**src/rtl/metric_pkg.sv**
```systemverilog
// Shared types and defaults for the path-metric minimum tracker and its comparator.
package metric_pkg;

    typedef enum logic [0:0] {
        ACCUM = 1'b0,
        HOLD  = 1'b1
    } state_e;

    localparam int DEF_WIDTH   = 6;
    localparam int DEF_NSTATES = 64;

    function automatic int idx_width(input int nstates);
        return (nstates > 1) ? $clog2(nstates) : 1;
    endfunction

endpackage

```
**src/rtl/metric_lt.sv**
```systemverilog
// Combinational a < b built from a subtract, signed (sign xor overflow) or unsigned (no carry out).
module metric_lt #(
    parameter int WIDTH  = 6,
    parameter int SIGNED = 1
) (
    input  logic [WIDTH-1:0] a,
    input  logic [WIDTH-1:0] b,
    output logic             lt
);

    logic             carry;
    logic             sign;
    logic [WIDTH-2:0] low_unused;
    logic             ovf;

    // Only the sign and carry of a + ~b + 1 decide the result; the low difference bits are not needed here.
    assign {carry, sign, low_unused} = {1'b0, a} + {1'b0, ~b} + {{WIDTH{1'b0}}, 1'b1};
    assign ovf = (a[WIDTH-1] ^ b[WIDTH-1]) & (a[WIDTH-1] ^ sign);
    assign lt  = (SIGNED != 0) ? (sign ^ ovf) : ~carry;

endmodule

```
**src/rtl/metric_min_tracker.sv**
```systemverilog
// Streaming minimum finder: tracks the smallest metric and its beat index per frame, then holds the result.
//
// state | meaning
// ACCUM | accepting beats, updating running minimum and index
// HOLD  | frame result presented on out_*, waiting for out_ready
module metric_min_tracker
    import metric_pkg::*;
#(
    parameter int WIDTH   = DEF_WIDTH,
    parameter int NSTATES = DEF_NSTATES,
    parameter int SIGNED  = 1,
    parameter int IW      = idx_width(NSTATES),
    parameter int CW      = $clog2(NSTATES + 1)
) (
    input  logic             clk,
    input  logic             reset,
    input  logic             in_valid,
    output logic             in_ready,
    input  logic [WIDTH-1:0] in_metric,
    input  logic             in_last,
    output logic             out_valid,
    input  logic             out_ready,
    output logic [WIDTH-1:0] out_min,
    output logic [IW-1:0]    out_index,
    output logic [CW-1:0]    out_count,
    output logic             out_err
);

    state_e           state;
    logic [CW-1:0]    cnt;
    logic [WIDTH-1:0] min_r;
    logic [IW-1:0]    idx_r;

    logic             first_beat;
    logic             last_pos;
    logic             lt;
    logic             take;
    logic [WIDTH-1:0] new_min;
    logic [IW-1:0]    new_idx;

    metric_lt #(
        .WIDTH  (WIDTH),
        .SIGNED (SIGNED)
    ) u_lt (
        .a  (in_metric),
        .b  (min_r),
        .lt (lt)
    );

    assign in_ready   = (state == ACCUM);
    assign out_valid  = (state == HOLD);

    assign first_beat = (cnt == '0);
    assign last_pos   = (cnt == CW'(NSTATES - 1));
    // Strict compare keeps the earlier index on ties.
    assign take       = first_beat || lt;
    assign new_min    = take ? in_metric : min_r;
    assign new_idx    = take ? cnt[IW-1:0] : idx_r;

    always_ff @(posedge clk) begin
        if (reset) begin
            state     <= ACCUM;
            cnt       <= '0;
            min_r     <= '0;
            idx_r     <= '0;
            out_min   <= '0;
            out_index <= '0;
            out_count <= '0;
            out_err   <= 1'b0;
        end else begin
            case (state)
                ACCUM: begin
                    if (in_valid) begin
                        min_r <= new_min;
                        idx_r <= new_idx;
                        if (in_last || last_pos) begin
                            out_min   <= new_min;
                            out_index <= new_idx;
                            out_count <= cnt + 1'b1;
                            out_err   <= last_pos && !in_last;
                            state     <= HOLD;
                        end else begin
                            cnt <= cnt + 1'b1;
                        end
                    end
                end
                HOLD: begin
                    if (out_ready) begin
                        cnt   <= '0;
                        state <= ACCUM;
                    end
                end
                default: state <= ACCUM;
            endcase
        end
    end

endmodule

```
**config.mk**
```make
export PLATFORM = ihp-sg13g2
export DESIGN_NAME = metric_min_tracker
export DESIGN_NICKNAME = d
export VERILOG_FILES = /design/src/rtl/metric_pkg.sv /design/src/rtl/metric_lt.sv /design/src/rtl/metric_min_tracker.sv
export SDC_FILE = /design/constraint.sdc
export NUM_CORES = 1
export LEC_CHECK = 0
export BUFFER_PORTS_ARGS = -buffer_cell sg13g2_buf_2
export CAP_MARGIN = 20
export CORE_MARGIN = 20
export CORE_UTILIZATION = 52
export CTS_CLUSTER_SIZE = 6
export DETAILED_ROUTE_END_ITERATION = 8
export HOLD_SLACK_MARGIN = 0.02
export PLACE_DENSITY = 0.78
export SETUP_SLACK_MARGIN = 0.2
export SLEW_MARGIN = 20
export SYNTH_ARGS = -nofsm -noshare
export SYNTH_HDL_FRONTEND = slang
export SYNTH_HIERARCHICAL = 1
export SYNTH_SLANG_ARGS = --single-unit
export TNS_END_PERCENT = 20
```
**constraint.sdc**
```tcl
create_clock -name clk -period 1.34 [get_ports clk]
set_input_delay 0.201 -clock clk [delete_from_list [all_inputs] [get_ports clk]]
set_output_delay 0.201 -clock clk [all_outputs]
set_load 0.1 [all_outputs]
```
**ihp-sg13g2_excerpts/config.mk**
```make
# From ihp-sg13g2/config.mk (excerpt)
# A value set with ?= is a default, which the design's own settings replace.
export DONT_USE_CELLS += \
sg13g2_lgcp_1 \
sg13g2_sighold \
sg13g2_slgcp_1 \
sg13g2_dfrbp_2
export IO_PLACER_V ?= Metal2
export IO_PLACER_H ?= Metal3
export CORE_MARGIN ?= 17.5
export PLACE_DENSITY ?= 0.65
export MIN_ROUTING_LAYER    ?= Metal2
export MAX_ROUTING_LAYER    ?= Metal5
```
**ihp-sg13g2_excerpts/tech.lef**
```lef
# From ihp-sg13g2/lef/sg13g2_tech.lef (excerpt)
LAYER Metal1
  TYPE ROUTING ;
  DIRECTION HORIZONTAL ;
  PITCH 0.42 ;
  WIDTH 0.16 ;
END Metal1
LAYER Metal2
  TYPE ROUTING ;
  DIRECTION VERTICAL ;
  PITCH 0.48 ;
  WIDTH 0.20 ;
END Metal2
LAYER Metal3
  TYPE ROUTING ;
  DIRECTION HORIZONTAL ;
  PITCH 0.42 ;
  WIDTH 0.20 ;
END Metal3
LAYER Metal4
  TYPE ROUTING ;
  DIRECTION VERTICAL ;
  PITCH 0.48 ;
  WIDTH 0.20 ;
END Metal4
LAYER Metal5
  TYPE ROUTING ;
  DIRECTION HORIZONTAL ;
  PITCH 0.42 ;
  WIDTH 0.20 ;
END Metal5
# From ihp-sg13g2/lef/sg13g2_stdcell.lef (excerpt)
SITE CoreSite
  CLASS CORE ;
  SIZE 0.48 BY 3.78 ;
END CoreSite
```
**ihp-sg13g2_excerpts/setRC.tcl**
```tcl
# From ihp-sg13g2/setRC.tcl (excerpt)
# kohm/um and pF/um, for estimates until the routed wires are extracted.
set_layer_rc -layer Metal2 -resistance 2.53519E-03 -capacitance 1.69121E-04
set_layer_rc -layer Metal3 -resistance 1.54329E-03 -capacitance 1.82832E-04
set_layer_rc -layer Metal4 -resistance 6.31424E-04 -capacitance 1.66454E-04
set_layer_rc -layer Metal5 -resistance 6.84051E-04 -capacitance 8.57431E-05
set_wire_rc -signal -resistance 2.07259E-03 -capacitance 1.73072E-04
set_wire_rc -clock -resistance 2.48603E-03 -capacitance 1.44812E-04
```
**ihp-sg13g2_excerpts/cells.lib**
```liberty
/* Excerpt of the cell library that the flow read, with its values unchanged. Cells: for some kinds
   of gate, the type with the most total area after synthesis of run 1. Some cells of the worst
   setup path after layout of run 1 are included. Delay tables are given for some arcs of that path.
   Where several tables fit an arc's edges, the slowest sets its delay; tables that set no delay on
   this path are left out. Further tables are examples, with their first few index points only.
   Other cells, attributes and tables are omitted. */
/* ihp-sg13g2/lib/sg13g2_stdcell_typ_1p20V_25C.lib */
library (sg13g2_stdcell_typ_1p20V_25C) {
  delay_model : table_lookup;
  capacitive_load_unit (1,pf);
  leakage_power_unit : "1pW";
  time_unit : "1ns";
  voltage_unit : "1V";
  nom_temperature : 25;
  nom_voltage : 1.2;
  operating_conditions (sg13g2_stdcell_typ_1p20V_25C) {
    process : 1;
    temperature : 25;
    voltage : 1.2;
  }
  power_lut_template (POWER_7x7ds1) {
    variable_1 : input_transition_time;
    variable_2 : total_output_net_capacitance;
  }
  lu_table_template (TIMING_DELAY_7x7ds1) {
    variable_1 : input_net_transition;
    variable_2 : total_output_net_capacitance;
  }
  power_lut_template (passive_POWER_7x1ds1) {
    variable_1 : input_transition_time;
  }
  cell (sg13g2_a221oi_1) {
    area : 14.5152;
    cell_leakage_power : 157.856;
    pin (Y) {
      direction : "output";
      function : "!((A1*A2)+(B1*B2)+C1)";
      timing () {
        related_pin : "A2";
        timing_sense : negative_unate;
        timing_type : combinational;
        when : "(A1 * !B1 * !B2 * !C1)";
        cell_fall (TIMING_DELAY_7x7ds1) {
          index_1 ("0.0186, 0.0966, 0.174, 0.3294, 0.6408, 1.263, 2.5074");
          index_2 ("0.001, 0.0234, 0.039, 0.0648, 0.108, 0.18, 0.3");
          values ( \
            "0.0552026, 0.155315, 0.220844, 0.327872, 0.505909, 0.801355, 1.29329", \
            "0.0883934, 0.192661, 0.25844, 0.365528, 0.543579, 0.839288, 1.33081", \
            "0.112074, 0.226075, 0.293782, 0.401708, 0.579876, 0.87565, 1.36818", \
            "0.147756, 0.282244, 0.356759, 0.470356, 0.651347, 0.947513, 1.43954", \
            "0.198737, 0.371859, 0.460826, 0.589753, 0.785599, 1.09101, 1.58485", \
            "0.266986, 0.505638, 0.619567, 0.780686, 1.01003, 1.34929, 1.86871", \
            "0.356952, 0.690319, 0.850505, 1.06355, 1.35743, 1.76887, 2.35952" \
          );
        }
      }
      internal_power () {
        related_pin : "C1";
        rise_power (POWER_7x7ds1) {
          index_1 ("0.0186, 0.0966, 0.174");
          index_2 ("0.001, 0.0234");
          values ( \
            "0.00379407, 0.00411218", \
            "0.0036482, 0.00386888", \
            "0.00378523, 0.00387392" \
          );
        }
      }
    }
    pin (A1) {
      direction : "input";
      capacitance : 0.00296655;
    }
    pin (A2) {
      direction : "input";
      capacitance : 0.00300247;
    }
    pin (B1) {
      direction : "input";
      capacitance : 0.00292453;
    }
    pin (B2) {
      direction : "input";
      capacitance : 0.00302059;
    }
    pin (C1) {
      direction : "input";
      capacitance : 0.0028559;
    }
  }
  cell (sg13g2_dfrbpq_1) {
    area : 48.9888;
    cell_leakage_power : 510.516;
    pin (Q) {
      direction : "output";
      function : "IQ";
    }
    pin (CLK) {
      direction : "input";
      capacitance : 0.00276968;
      internal_power () {
        rise_power (passive_POWER_7x1ds1) {
          index_1 ("0.0186, 0.0966, 0.174");
          values ( \
            "0.0110468, 0.0106605, 0.0106869" \
          );
        }
      }
    }
    pin (D) {
      direction : "input";
      capacitance : 0.00141962;
    }
    pin (RESET_B) {
      direction : "input";
      capacitance : 0.00508666;
    }
    ff (IQ,IQN) {
      clear : "RESET_B'";
      clocked_on : "CLK";
      next_state : "D";
    }
  }
  cell (sg13g2_dfrbpq_2) {
    area : 50.8032;
    pin (Q) {
      direction : "output";
      function : "IQ";
      timing () {
        related_pin : "CLK";
        timing_sense : non_unate;
        timing_type : rising_edge;
        cell_rise (TIMING_DELAY_7x7ds1) {
          index_1 ("0.0186, 0.0966, 0.174, 0.3294, 0.6408, 1.263, 2.5074");
          index_2 ("0.001, 0.0468, 0.078, 0.1296, 0.216, 0.36, 0.6");
          values ( \
            "0.167479, 0.239245, 0.282804, 0.354412, 0.474129, 0.673521, 1.006", \
            "0.205028, 0.276785, 0.320311, 0.392013, 0.511729, 0.711206, 1.04357", \
            "0.230715, 0.302456, 0.345941, 0.417511, 0.537241, 0.736556, 1.0695", \
            "0.269105, 0.340814, 0.384362, 0.455974, 0.575667, 0.774967, 1.10725", \
            "0.3243, 0.396061, 0.439583, 0.511148, 0.630938, 0.830225, 1.16242", \
            "0.400433, 0.47233, 0.515871, 0.587529, 0.707205, 0.906748, 1.23883", \
            "0.502744, 0.575123, 0.618683, 0.690349, 0.810033, 1.00941, 1.34157" \
          );
        }
      }
    }
    pin (CLK) {
      direction : "input";
      capacitance : 0.00277906;
    }
    pin (D) {
      direction : "input";
      capacitance : 0.00142328;
    }
    pin (RESET_B) {
      direction : "input";
      capacitance : 0.00513072;
    }
    ff (IQ,IQN) {
      clear : "RESET_B'";
      clocked_on : "CLK";
      next_state : "D";
    }
  }
  cell (sg13g2_nand2_1) {
    area : 7.2576;
    cell_leakage_power : 81.2456;
    pin (Y) {
      direction : "output";
      function : "!(A*B)";
    }
    pin (A) {
      direction : "input";
      capacitance : 0.00288593;
    }
    pin (B) {
      direction : "input";
      capacitance : 0.00297812;
    }
  }
  cell (sg13g2_nor2_1) {
    area : 7.2576;
    cell_leakage_power : 82.9235;
    pin (Y) {
      direction : "output";
      function : "!(A+B)";
    }
    pin (A) {
      direction : "input";
      capacitance : 0.00304068;
    }
    pin (B) {
      direction : "input";
      capacitance : 0.00291906;
    }
  }
}
```
Cells and area after synthesis of run 1, for the excerpt's cell types
{"cell_type": "dfrbpq_1", "count": 40, "total_area_um2": 1959.6}
{"cell_type": "a221oi_1", "count": 18, "total_area_um2": 261.3}
{"cell_type": "nor2_1", "count": 26, "total_area_um2": 188.7}
{"cell_type": "nand2_1", "count": 25, "total_area_um2": 181.4}
{"cell_type": "types not in the excerpt (27)", "count": 135, "total_area_um2": 1328.1}
{"cell_type": "total", "count": 244, "total_area_um2": 3919.1}

Slew, load and delay along the final worst setup path of run 1
Loads are pin plus wire capacitance. Wire resistance can move a delay away from a plain table lookup.
{"block": "layout_path_start", "path_type": "register -> register", "launch_clock_arrival_ns": 0.2205}
{"cell_type": "dfrbpq_2", "pins": "CLK -> Q", "edges": "rise -> rise", "wire_delay_in_ns": 0.0000, "input_transition_ns": 0.0408, "load_pF": 0.0168, "cell_delay_ns": 0.2028, "t_out_ns": 0.4233}
{"cell_type": "inv_1", "pins": "A -> Y", "edges": "rise -> fall", "wire_delay_in_ns": 0.0002, "input_transition_ns": 0.0468, "load_pF": 0.0084, "cell_delay_ns": 0.0474, "t_out_ns": 0.4708}
{"cell_type": "a221oi_1", "pins": "A1 -> Y", "edges": "fall -> rise", "wire_delay_in_ns": 0.0001, "input_transition_ns": 0.0362, "load_pF": 0.0046, "cell_delay_ns": 0.1451, "t_out_ns": 0.6160}
{"cell_type": "a22oi_1", "pins": "B2 -> Y", "edges": "rise -> fall", "wire_delay_in_ns": 0.0000, "input_transition_ns": 0.1246, "load_pF": 0.0039, "cell_delay_ns": 0.0804, "t_out_ns": 0.6965}
{"cell_type": "o21ai_1", "pins": "A2 -> Y", "edges": "fall -> rise", "wire_delay_in_ns": 0.0000, "input_transition_ns": 0.0684, "load_pF": 0.0122, "cell_delay_ns": 0.1578, "t_out_ns": 0.8543}
{"cell_type": "buf_2", "pins": "A -> X", "edges": "rise -> rise", "wire_delay_in_ns": 0.0001, "input_transition_ns": 0.1529, "load_pF": 0.0195, "cell_delay_ns": 0.1402, "t_out_ns": 0.9947}
{"cell_type": "buf_8", "pins": "A -> X", "edges": "rise -> rise", "wire_delay_in_ns": 0.0002, "input_transition_ns": 0.0536, "load_pF": 0.0394, "cell_delay_ns": 0.0879, "t_out_ns": 1.0828}
{"cell_type": "nor2b_2", "pins": "A -> Y", "edges": "rise -> fall", "wire_delay_in_ns": 0.0003, "input_transition_ns": 0.0332, "load_pF": 0.0038, "cell_delay_ns": 0.0274, "t_out_ns": 1.1105}
{"cell_type": "a221oi_1", "pins": "B2 -> Y", "edges": "fall -> rise", "wire_delay_in_ns": 0.0000, "input_transition_ns": 0.0243, "load_pF": 0.0094, "cell_delay_ns": 0.1844, "t_out_ns": 1.2950}
{"cell_type": "a221oi_1", "pins": "A2 -> Y", "edges": "rise -> fall", "wire_delay_in_ns": 0.0001, "input_transition_ns": 0.1795, "load_pF": 0.0020, "cell_delay_ns": 0.1182, "t_out_ns": 1.4133}
{"block": "layout_capture", "arrival_time_ns": 1.4133, "required_time_ns": 1.4325, "path_slack_ns": 0.0192}

==> results.sh, run 1 <==
export IMPL_hold_violations=0
export IMPL_vias=1947
export IMPL_clockBufferDepth=2
export IMPL_clkTransAtPathRegs_ns=0.04
export IMPL_cp_num_buf_inv=3
export IMPL_worstReg2RegEnd="out_index[2]$_SDFFE_PP0P_"
export IMPL_p_per_area_nw_per_um2=548
export IMPL_hold_end="out_valid$_SDFF_PP0_"
export IMPL_outcome="complete, no violations"
export IMPL_seq_power_share_pct=63.5
export IMPL_drv_fanout=0
export IMPL_irDropWorstVdd_mv=7.03
export IMPL_final_net_count=361
export IMPL_h_tree_depth=3
export IMPL_fp_dieW_um=127
export IMPL_clock_latency_ns=0.22
export IMPL_ant_nets=0
export IMPL_regArea_um2=1980
export IMPL_multi_input_area_um2=1730
export IMPL_grt_pass1_vias=1959
export IMPL_crit_arrival_ns=1.41
export IMPL_cts_tree="done"
export IMPL_cts_hold_fix_buffers=0
export IMPL_core_area_um2=7190
export IMPL_rsz0062_at_grt="true"
export IMPL_gp_congestion=0.501
export IMPL_layout_commonest_cell="tiehi"
export IMPL_drtPass1Iterations=4
export IMPL_period_minus_slack_ns=1.32
export IMPL_routed_wl_um=7610
export IMPL_io_buffers=32
export IMPL_final_cell_mix="tiehi, buf_1, buf_2, dfrbpq_1"
export IMPL_relSlewSlack_pct=89.6
export IMPL_dp_final_hpwl_um=5850
export IMPL_drtIter0Drc=96
export IMPL_critPathLaunchType="register"
export IMPL_drc=0
export IMPL_r2r_setup_slack_ns=0.02
export IMPL_cellLeakagePower_nw=165
export IMPL_netlist_instances=244
export IMPL_finalSetupViolCount=0
export IMPL_hold_path_class="input pin to register"
export IMPL_grt_overflow_total=0
export IMPL_root_buffer="buf_4"
export IMPL_p_sw_share_pct=21.3
export IMPL_whs_path_depth=2
export IMPL_die_area_um2=16100
export IMPL_endpoint_kind="register"
export IMPL_dieHeight_um=127
export IMPL_netlist_area_um2=3920
export IMPL_grt_pass1_wl_um=11900
export IMPL_p_int_mw=2.13
export IMPL_yosysSeqAreaShare_pct=50.0
export IMPL_finalSetupTns_ns=0
export IMPL_antenna_found_initial=0
export IMPL_fmax_mhz=757
export IMPL_slowest_stage="dfrbpq_2"
export IMPL_cts_buffers=9
export IMPL_critPathRequiredTime_ns=1.43
export IMPL_slew_violations=0
export IMPL_pin_count=33
export IMPL_crit_type="register to register"
export IMPL_power_frac_clock_pct=21.0
export IMPL_utilization_pct=68.7
export IMPL_p_sw_mw=0.575
export IMPL_r2r_cells=9
export IMPL_syn_to_final_growth_pct=26.0
export IMPL_r2r_start="min_r[1]$_SDFFE_PP0P_"
export IMPL_crit_family="compound AO/OA/AOI/OAI gates"
export IMPL_skew_ns=0.00259
export IMPL_crit_path_cell_trace="inv_1 > a221oi_1 > a22oi_1 > o21ai_1 > buf_2 > buf_8 > nor2b_2 > a221oi_1 > a221oi_1"
export IMPL_hp_start="reset"
export IMPL_n_fill_cell=357
export IMPL_crit_path_max_incr_delay_ns=0.20
export IMPL_critPathMaxFanout=8
export IMPL_ys_ff_latch=40
export IMPL_num_antenna_cells=0
export IMPL_yosysUniqueCellTypes=31
export IMPL_drv_cap=0
export IMPL_clock_sinks=40
export IMPL_syn_mean_instance_area_um2=16.1
export IMPL_start_util_pct=54.5
export IMPL_drt_wirelength_per_cell_um=21.4
export IMPL_yosysWarnings=4
export IMPL_grt_max_degree=9
export IMPL_combPwrFrac_pct=15.5
export IMPL_fin_crit_sh_pct=98.6
export IMPL_num_tap_cells=0
export IMPL_cp_common_cell="a221oi_1"
export IMPL_viasPerCell=5.48
export IMPL_drive_gt1_share_pct=22.8
export IMPL_core_rowCount=22
export IMPL_grtUsageTotal_pct=6.66
export IMPL_worstMarginPinSlew_ns=0.262
power by group through the flow:
stage                     sequential (mW)  clock [mW]  combinational [mW]
after floorplan                      1.85           0               0.175
after global placement               1.73           0               0.376
after detailed placement             1.73           0               0.382
after CTS                            1.72       0.587               0.388
after global routing                 1.72       0.632               0.450
final                                1.72       0.568               0.418
worst register-to-register path: cells and delay by family, from the launching register on:
kind / cells / stage delay [ns]
AO/OA/AOI/OAI: 5 / 0.69
buffers and inverters: 3 / 0.28
AND/OR/NAND/NOR: 1 / 0.03
flip-flops: 1 / 0.20
flip-flops by register name, indices dropped and copies added, names as in the netlist:
| register | flops |
|---|---|
| out_count | 7 |
| idx_r | 6 |
| out_min | 6 |
| min_r | 6 |
| cnt | 7 |
| out_err | 1 |
| out_index | 6 |
| out_valid | 1 |
how the worst max path moves through the flow:
stage / start / end / cells past startpoint / slack [ns]
after floorplan: in_metric[2] / min_r[0]$_SDFFE_PP0P_ / 12 / 0.09
after global placement: in_metric[2] / out_index[4]$_SDFFE_PP0P_ / 10 / -0.03
after detailed placement: in_metric[2] / out_index[5]$_SDFFE_PP0P_ / 10 / -0.07
after CTS: min_r[2]$_SDFFE_PP0P_ / out_index[5]$_SDFFE_PP0P_ / 9 / 0.05
after global routing: min_r[2]$_SDFFE_PP0P_ / idx_r[4]$_SDFFE_PP0P_ / 10 / -0.07
final: min_r[1]$_SDFFE_PP0P_ / out_index[2]$_SDFFE_PP0P_ / 9 / 0.02
kinds of logic (layout without fill, tap and decap cells):
logic type,count (synthesis),after routing,synth area share [%]
simple gates,108,108,24.2
buf+inv,30,102,7.22
mux,1,1,0.463
compound gates,60,60,16.4
xor+xnor,4,4,1.48
other cells,1,40,0.185
flops,40,40,50.0
cell usage after synthesis, drive strengths merged:
master  number  area (µm²)
a21oi       23         209
a221oi      18         261
a22oi        1        10.8
and2         3        27.2
and3         2        25.4
buf         16         207
dfrbpq      40        1960
inv         14        76.2
mux2         1        18.1
nand2       26         192
nand2b       7        74.4
nand3        4        36.3
nand3b       2        25.4
nand4        2        21.8
nor2        26         189
nor2b       14         127
nor3        17         176
o21ai       18         163
or2          3        27.2
or3          1        12.7
or4          1        14.5
tiehi        1        7.26
xnor2        3        43.5
xor2         1        14.5
metal layers:
layer	part of all wire, %	global-route usage (%)	vias up	routed length, µm
Metal1	-	-	1056	-
Metal2	55	17.7	853	4220
Metal3	42	9.96	38	3170
Metal4	3.0	0	0	228
Metal5	0	0	-	0
repair_timing:
action	in CTS	in global routing
setup buffers	4	2
gates cloned	0	0
pin swaps	16	26
resized for setup	5	30
endpoints found under the setup margin	31	39
stage by stage:
stage | cell area, µm² | setup WS (ns) | std cells | power [mW] | hold WS (ns)
finish | 4940 | 0.0192 | 355 | 2.70 | 0.140
global route | 4940 | -0.0702 | 355 | 2.80 | 0.132
CTS | 4780 | 0.0481 | 353 | 2.69 | 0.135
detailed placement | 4560 | -0.0669 | 333 | 2.12 | 0.281
global placement | 4560 | -0.0266 | 333 | 2.11 | 0.282
floorplan | 4210 | 0.0851 | 283 | 2.02 | 0.283
final cells by class:
class,count,share of cell area (%)
clock buffers,16,3.68
inverters,14,1.58
multi-input cells,173,35.0
flip-flops and latches,40,40.0
tie cells,40,5.88
repair buffers,72,13.9
(Power assumes the default switching activity.)
==> run 2: changes to the inputs <==
GPL_TIMING_DRIVEN = 0   (was default)
REMOVE_ABC_BUFFERS = 1   (was default)
==> run 2 against run 1 <==
Effect of this change: the flow now finishes with violations (setup timing); clock-buffer cell count is 7 lower; flip-flop and latch count did not move; via count is 3.9% higher; non-clock buffer count up 5; combinational power is 11% higher; utilization rose by 1.6 points; first-iteration DRC count up 32%; sequential share of layout area down 1.1 points; critical path type unchanged; largest cell class unchanged.
==> results.sh, run 2 (synthesis results as in run 1) <==
export IMPL_worstMarginPinSlew_ns=0.221
export IMPL_critPathRequiredTime_ns=1.43
export IMPL_p_sw_share_pct=22.0
export IMPL_final_cell_mix="tiehi, buf_2, dfrbpq_1, buf_1, nor2_1"
export IMPL_antenna_found_initial=0
export IMPL_drtIter0Drc=127
export IMPL_cts_hold_fix_buffers=0
export IMPL_design_area_um2=5050
export IMPL_crit_arrival_ns=1.53
export IMPL_grtUsageTotal_pct=6.83
export IMPL_utilization_pct=70.3
export IMPL_drt_wirelength_per_cell_um=22.9
export IMPL_io_buffers=32
export IMPL_seq_power_share_pct=63.9
export IMPL_slew_violations=0
export IMPL_rsz0062_at_grt="true"
export IMPL_drive_gt1_share_pct=28.0
export IMPL_wl_metal4_um=289
export IMPL_place_area_um2=4430
export IMPL_num_antenna_cells=0
export IMPL_cts_buffers=9
export IMPL_grt_max_degree=9
export IMPL_irDropWorstVdd_mv=5.86
export IMPL_finalSetupTns_ns=-0.228
export IMPL_p_sw_mw=0.591
export IMPL_wl_metal2_um=4470
export IMPL_drv_cap=0
export IMPL_root_buffer="buf_4"
export IMPL_skew_ns=0.00513
export IMPL_finalSetupViolCount=14
export IMPL_crit_type="register to register"
export IMPL_combPwrFrac_pct=17.2
export IMPL_pin_count=33
export IMPL_core_area_um2=7190
export IMPL_gp_congestion=0.473
export IMPL_clock_sinks=40
export IMPL_grt_pass1_wl_um=12100
export IMPL_grt_overflow_total=0
export IMPL_drv_fanout=0
export IMPL_outcome="finished with violations"
export IMPL_p_per_area_nw_per_um2=531
export IMPL_fmax_mhz=692
export IMPL_reg_top3="cnt (7), out_count (7)"
export IMPL_p_int_mw=2.09
export IMPL_hold_path_class="input pin to register"
export IMPL_clock_latency_ns=0.23
export IMPL_num_tap_cells=0
export IMPL_p_total_mw=2.68
export IMPL_vias=2023
export IMPL_start_util_pct=54.5
export IMPL_dp_final_hpwl_um=5630
export IMPL_clkTransAtPathRegs_ns=0.04
export IMPL_grt_pass1_vias=1976
export IMPL_final_net_count=366
export IMPL_drc=0
export IMPL_critPathLaunchType="register"
export IMPL_violations="setup timing"
export IMPL_cts_tree="done"
export IMPL_metal3WireLength_um=3330
export IMPL_drtPass1Iterations=4
export IMPL_power_frac_clock_pct=18.9
export IMPL_fp_dieW_um=127
export IMPL_die_area_um2=16100
export IMPL_critPathMaxFanout=4
export IMPL_ant_nets=0
export IMPL_h_tree_depth=3
export IMPL_endpoint_kind="register"
export IMPL_viasPerCell=5.73
export IMPL_syn_to_final_growth_pct=28.8
export IMPL_period_minus_slack_ns=1.45
export IMPL_routed_wl_um=8080
export IMPL_hold_violations=0
export IMPL_core_rowCount=22
export IMPL_relSlewSlack_pct=91.2
export IMPL_cellLeakagePower_nw=158
export IMPL_fin_crit_sh_pct=108
export IMPL_clockBufferDepth=2
export IMPL_fin_ws_ns=-0.105
export IMPL_dieHeight_um=127
## run 2: changes by cell type in the layout (fill, tap and decap cells not counted), moves of 3 or more
cell | before | now
nand2_2 | 3 | 9
dfrbpq_2 | 9 | 4
buf_1 | 37 | 27
buf_2 | 36 | 40
dfrbpq_1 | 31 | 36
a21oi_2 | 3 | 10
buf_4 | 9 | 12
nand2_1 | 23 | 17
a21oi_1 | 20 | 13
## run 2: final cells by class
class                   instances  area, µm²
clock buffers                   9        131
repair buffers                 77        789
fillers                       369       2140
tie cells                      40        290
multi-input cells             173       1790
inverters                      14       79.8
flip-flops and latches         40       1970
## run 2: power groups by stage
stage               clock network [mW]  registers (mW)  logic (mW)
floorplan                            0            1.85       0.140
global placement                     0            1.73       0.344
detailed placement                   0            1.73       0.374
CTS                              0.522            1.71       0.425
global route                     0.553            1.72       0.494
finish                           0.507            1.71       0.462
## run 2: worst paths after layout
kind	from	end	slack (ns)	depth (start not counted)
worst max register to register	min_r[2]$_SDFFE_PP0P_	out_min[2]$_SDFFE_PP0P_	-0.11	15
worst min register to register	out_err$_SDFFE_PP0P_	out_err$_SDFFE_PP0P_	0.29	2
worst min-delay path	reset	out_count[4]$_SDFFE_PP0P_	0.13	2
worst max-delay path	min_r[2]$_SDFFE_PP0P_	out_min[2]$_SDFFE_PP0P_	-0.11	15
## run 2: timing repair
action	in CTS	in global routing
pin swaps	21	32
resized for setup	36	30
endpoints found under the setup margin	40	41
setup buffers	12	13
## run 2: critical path, stage by stage, from the launching register on
cell      delay [ns]
dfrbpq_2        0.20
buf_1           0.08
buf_1           0.07
buf_1           0.06
buf_1           0.07
buf_1           0.08
buf_1           0.07
buf_1           0.07
buf_1           0.08
buf_1           0.07
buf_1           0.07
buf_1           0.06
buf_1           0.07
nor2b_2         0.10
a221oi_1        0.07
nor3_1          0.10
## run 2: layer usage
metal	vias up	part of all wire, %	track usage (%)
Metal1	1055	-	-
Metal2	913	55	18.6
Metal3	55	41	9.84
Metal4	0	3.6	0
Metal5	-	0	0
## run 2: per-stage QoR
step / hold slack (ns) / std cells / setup WS [ns]
after floorplan: 0.254 / 267 / -0.254
final: 0.128 / 353 / -0.105
after CTS: 0.117 / 340 / 0.0125
after detailed placement: 0.282 / 319 / -0.796
after global routing: 0.109 / 353 / -0.209
after global placement: 0.280 / 299 / -0.758
==> run 3: changes to the inputs <==
CTS_CLUSTER_SIZE = 5   (was 6)
SETUP_SLACK_MARGIN = default   (was 0.2)
==> run 3 against run 2 <==
Effect of this change: the run still ends with setup timing unresolved; largest power group unchanged; highest routed layer is now Metal5; register-to-register slack barely moved; total power fell by 0.62%; hold slack got worse by 0.0033 ns; critical path depth fell by 4; critical endpoint is now idx_r[4]$_SDFFE_PP0P_; sequential power barely moved; global-route usage fell by 0.20 points; die area did not move; clock power barely moved; utilization fell by 1.4 points.
==> results.sh, run 3 (synthesis results as in run 1) <==
export IMPL_metal3WireLength_um=3250
export IMPL_viasPerCell=5.85
export IMPL_violations="setup timing"
export IMPL_hold_path_class="input pin to register"
export IMPL_cellLeakagePower_nw=163
export IMPL_num_antenna_cells=0
export IMPL_cts_tree="done"
export IMPL_skew_ns=0.00473
export IMPL_io_buffers=32
export IMPL_startpoint="min_r[2]$_SDFFE_PP0P_"
export IMPL_die_area_um2=16100
export IMPL_crit_path_cell_trace="nand2b_1 > o21ai_1 > a22oi_1 > o21ai_1 > buf_2 > buf_8 > buf_16 > nor2b_1 > a221oi_1 > buf_1 > nor2_1"
export IMPL_p_int_mw=2.08
export IMPL_num_tap_cells=0
export IMPL_antenna_found_initial=0
export IMPL_crit_path_max_incr_delay_ns=0.20
export IMPL_clkTransAtPathRegs_ns=0.04
export IMPL_syn_to_final_growth_pct=26.3
export IMPL_worstReg2RegEnd="idx_r[4]$_SDFFE_PP0P_"
export IMPL_drt_wirelength_per_cell_um=22.5
export IMPL_hold_violations=0
export IMPL_hp_start="reset"
export IMPL_dp_cells=319
export IMPL_grt_max_degree=9
export IMPL_r2r_cells=11
export IMPL_grt_overflow_total=0
export IMPL_critPathLaunchType="register"
export IMPL_layout_commonest_cell="tiehi"
export IMPL_critPathRequiredTime_ns=1.45
export IMPL_drv_fanout=0
export IMPL_final_cell_mix="tiehi, dfrbpq_1, buf_2, buf_1, nor2_1"
export IMPL_rsz0062_at_grt="true"
export IMPL_endpoint_kind="register"
export IMPL_seq_power_share_pct=64.3
export IMPL_gp_congestion=0.473
export IMPL_slowest_stage="dfrbpq_2"
export IMPL_pin_count=33
export IMPL_slew_violations=0
export IMPL_wl_metal2_um=4210
export IMPL_final_net_count=363
export IMPL_p_sw_mw=0.582
export IMPL_dieHeight_um=127
export IMPL_h_tree_depth=3
export IMPL_reg_top3="cnt (7), out_count (7)"
export IMPL_ant_nets=0
export IMPL_root_buffer="buf_4"
export IMPL_p_total_mw=2.67
export IMPL_core_area_um2=7190
export IMPL_r2r_start="min_r[2]$_SDFFE_PP0P_"
export IMPL_worstMarginPinSlew_ns=0.236
export IMPL_drtPass1Iterations=4
export IMPL_drive_gt1_share_pct=23.4
export IMPL_vias=2049
export IMPL_grt_pass1_vias=1942
export IMPL_relSlewSlack_pct=90.6
export IMPL_power_frac_clock_pct=19.0
export IMPL_clock_sinks=40
export IMPL_place_area_um2=4430
export IMPL_fmax_mhz=699
export IMPL_grtUsageTotal_pct=6.63
export IMPL_crit_type="register to register"
export IMPL_core_rowCount=22
export IMPL_dp_final_hpwl_um=5630
export IMPL_wl_metal4_um=405
export IMPL_r2r_setup_slack_ns=-0.09
export IMPL_drtIter0Drc=159
export IMPL_fin_crit_sh_pct=107
export IMPL_outcome="finished with violations"
export IMPL_finalSetupTns_ns=-0.855
export IMPL_critPathMaxFanout=8
export IMPL_drc=0
export IMPL_utilization_pct=68.9
export IMPL_cts_hold_fix_buffers=0
export IMPL_endpoint="idx_r[4]$_SDFFE_PP0P_"
export IMPL_combPwrFrac_pct=16.8
export IMPL_grt_pass1_wl_um=11800
export IMPL_irDropWorstVdd_mv=7.24
export IMPL_routed_wl_um=7870
export IMPL_finalSetupViolCount=18
export IMPL_crit_arrival_ns=1.54
export IMPL_final_cells=350
export IMPL_fp_dieW_um=127
export IMPL_p_per_area_nw_per_um2=539
export IMPL_p_sw_share_pct=21.8
export IMPL_clock_latency_ns=0.23
export IMPL_fin_ws_ns=-0.0916
export IMPL_drv_cap=0
export IMPL_start_util_pct=54.5
export IMPL_cts_buffers=9
export IMPL_design_area_um2=4950
export IMPL_period_minus_slack_ns=1.43
export IMPL_clockBufferDepth=2
export IMPL_cp_common_cell="o21ai_1"
==> run 3: cell count changes in the layout (fill, tap and decap cells not counted), sizes merged <==
cell  before  now
buf       86   83
==> run 3: metal layers <==
layer | track usage, % | part of all wire, %
Metal4 | 0 | 5.1
Metal5 | 0 | 0.025
Metal3 | 9.66 | 41
Metal2 | 17.9 | 54
==> run 3: what timing repair did <==
item                                    in CTS  in global routing
cloned                                       0                  0
setup buffers                                8                 14
hold endpoints to repair                     0                  0
resized for setup                           25                 24
endpoints found under the setup margin      35                 37
pin swaps                                    8                 33
==> run 3: layout make-up <==
type	count	area (µm²)
timing repair buffer	74	749
tie	40	290
sequential	40	1970
fill	373	2240
clock buffer	9	131
multi-input combinational	173	1730
inverter	14	78.0
==> run 3: metrics by stage <==
stage / hold WS (ns) / worst slack (ns)
after floorplan: 0.254 / -0.254
after global placement: 0.280 / -0.758
after detailed placement: 0.282 / -0.796
after CTS: 0.117 / -0.0421
after global routing: 0.110 / -0.191
final: 0.124 / -0.0916
==> run 3: critical path: cells and delay by family, from the launching register on <==
family	cells	cell delay (ns)
AOI/OAI and AO/OA	4	0.54
buffers and inverters	4	0.41
DFF	1	0.20
and+or+nand+nor	3	0.16
==> run 3: worst min path at each step <==
stage | endpoint | slack, ns | cells after the start
floorplan | cnt[0]$_SDFFE_PP0P_ | 0.25 | 1
global placement | out_err$_SDFFE_PP0P_ | 0.28 | 2
detailed placement | out_err$_SDFFE_PP0P_ | 0.28 | 2
CTS | out_count[4]$_SDFFE_PP0P_ | 0.12 | 2
global route | out_count[4]$_SDFFE_PP0P_ | 0.11 | 2
finish | out_count[4]$_SDFFE_PP0P_ | 0.12 | 2
==> run 3: power by group through the flow <==
| stage | Sequential (mW) | Combinational, mW | Clock (mW) |
|---|---|---|---|
| after global routing | 1.72 | 0.477 | 0.555 |
| final | 1.71 | 0.447 | 0.505 |
| after global placement | 1.73 | 0.344 | 0 |
| after floorplan | 1.85 | 0.140 | 0 |
| after CTS | 1.71 | 0.403 | 0.522 |
| after detailed placement | 1.73 | 0.374 | 0 |
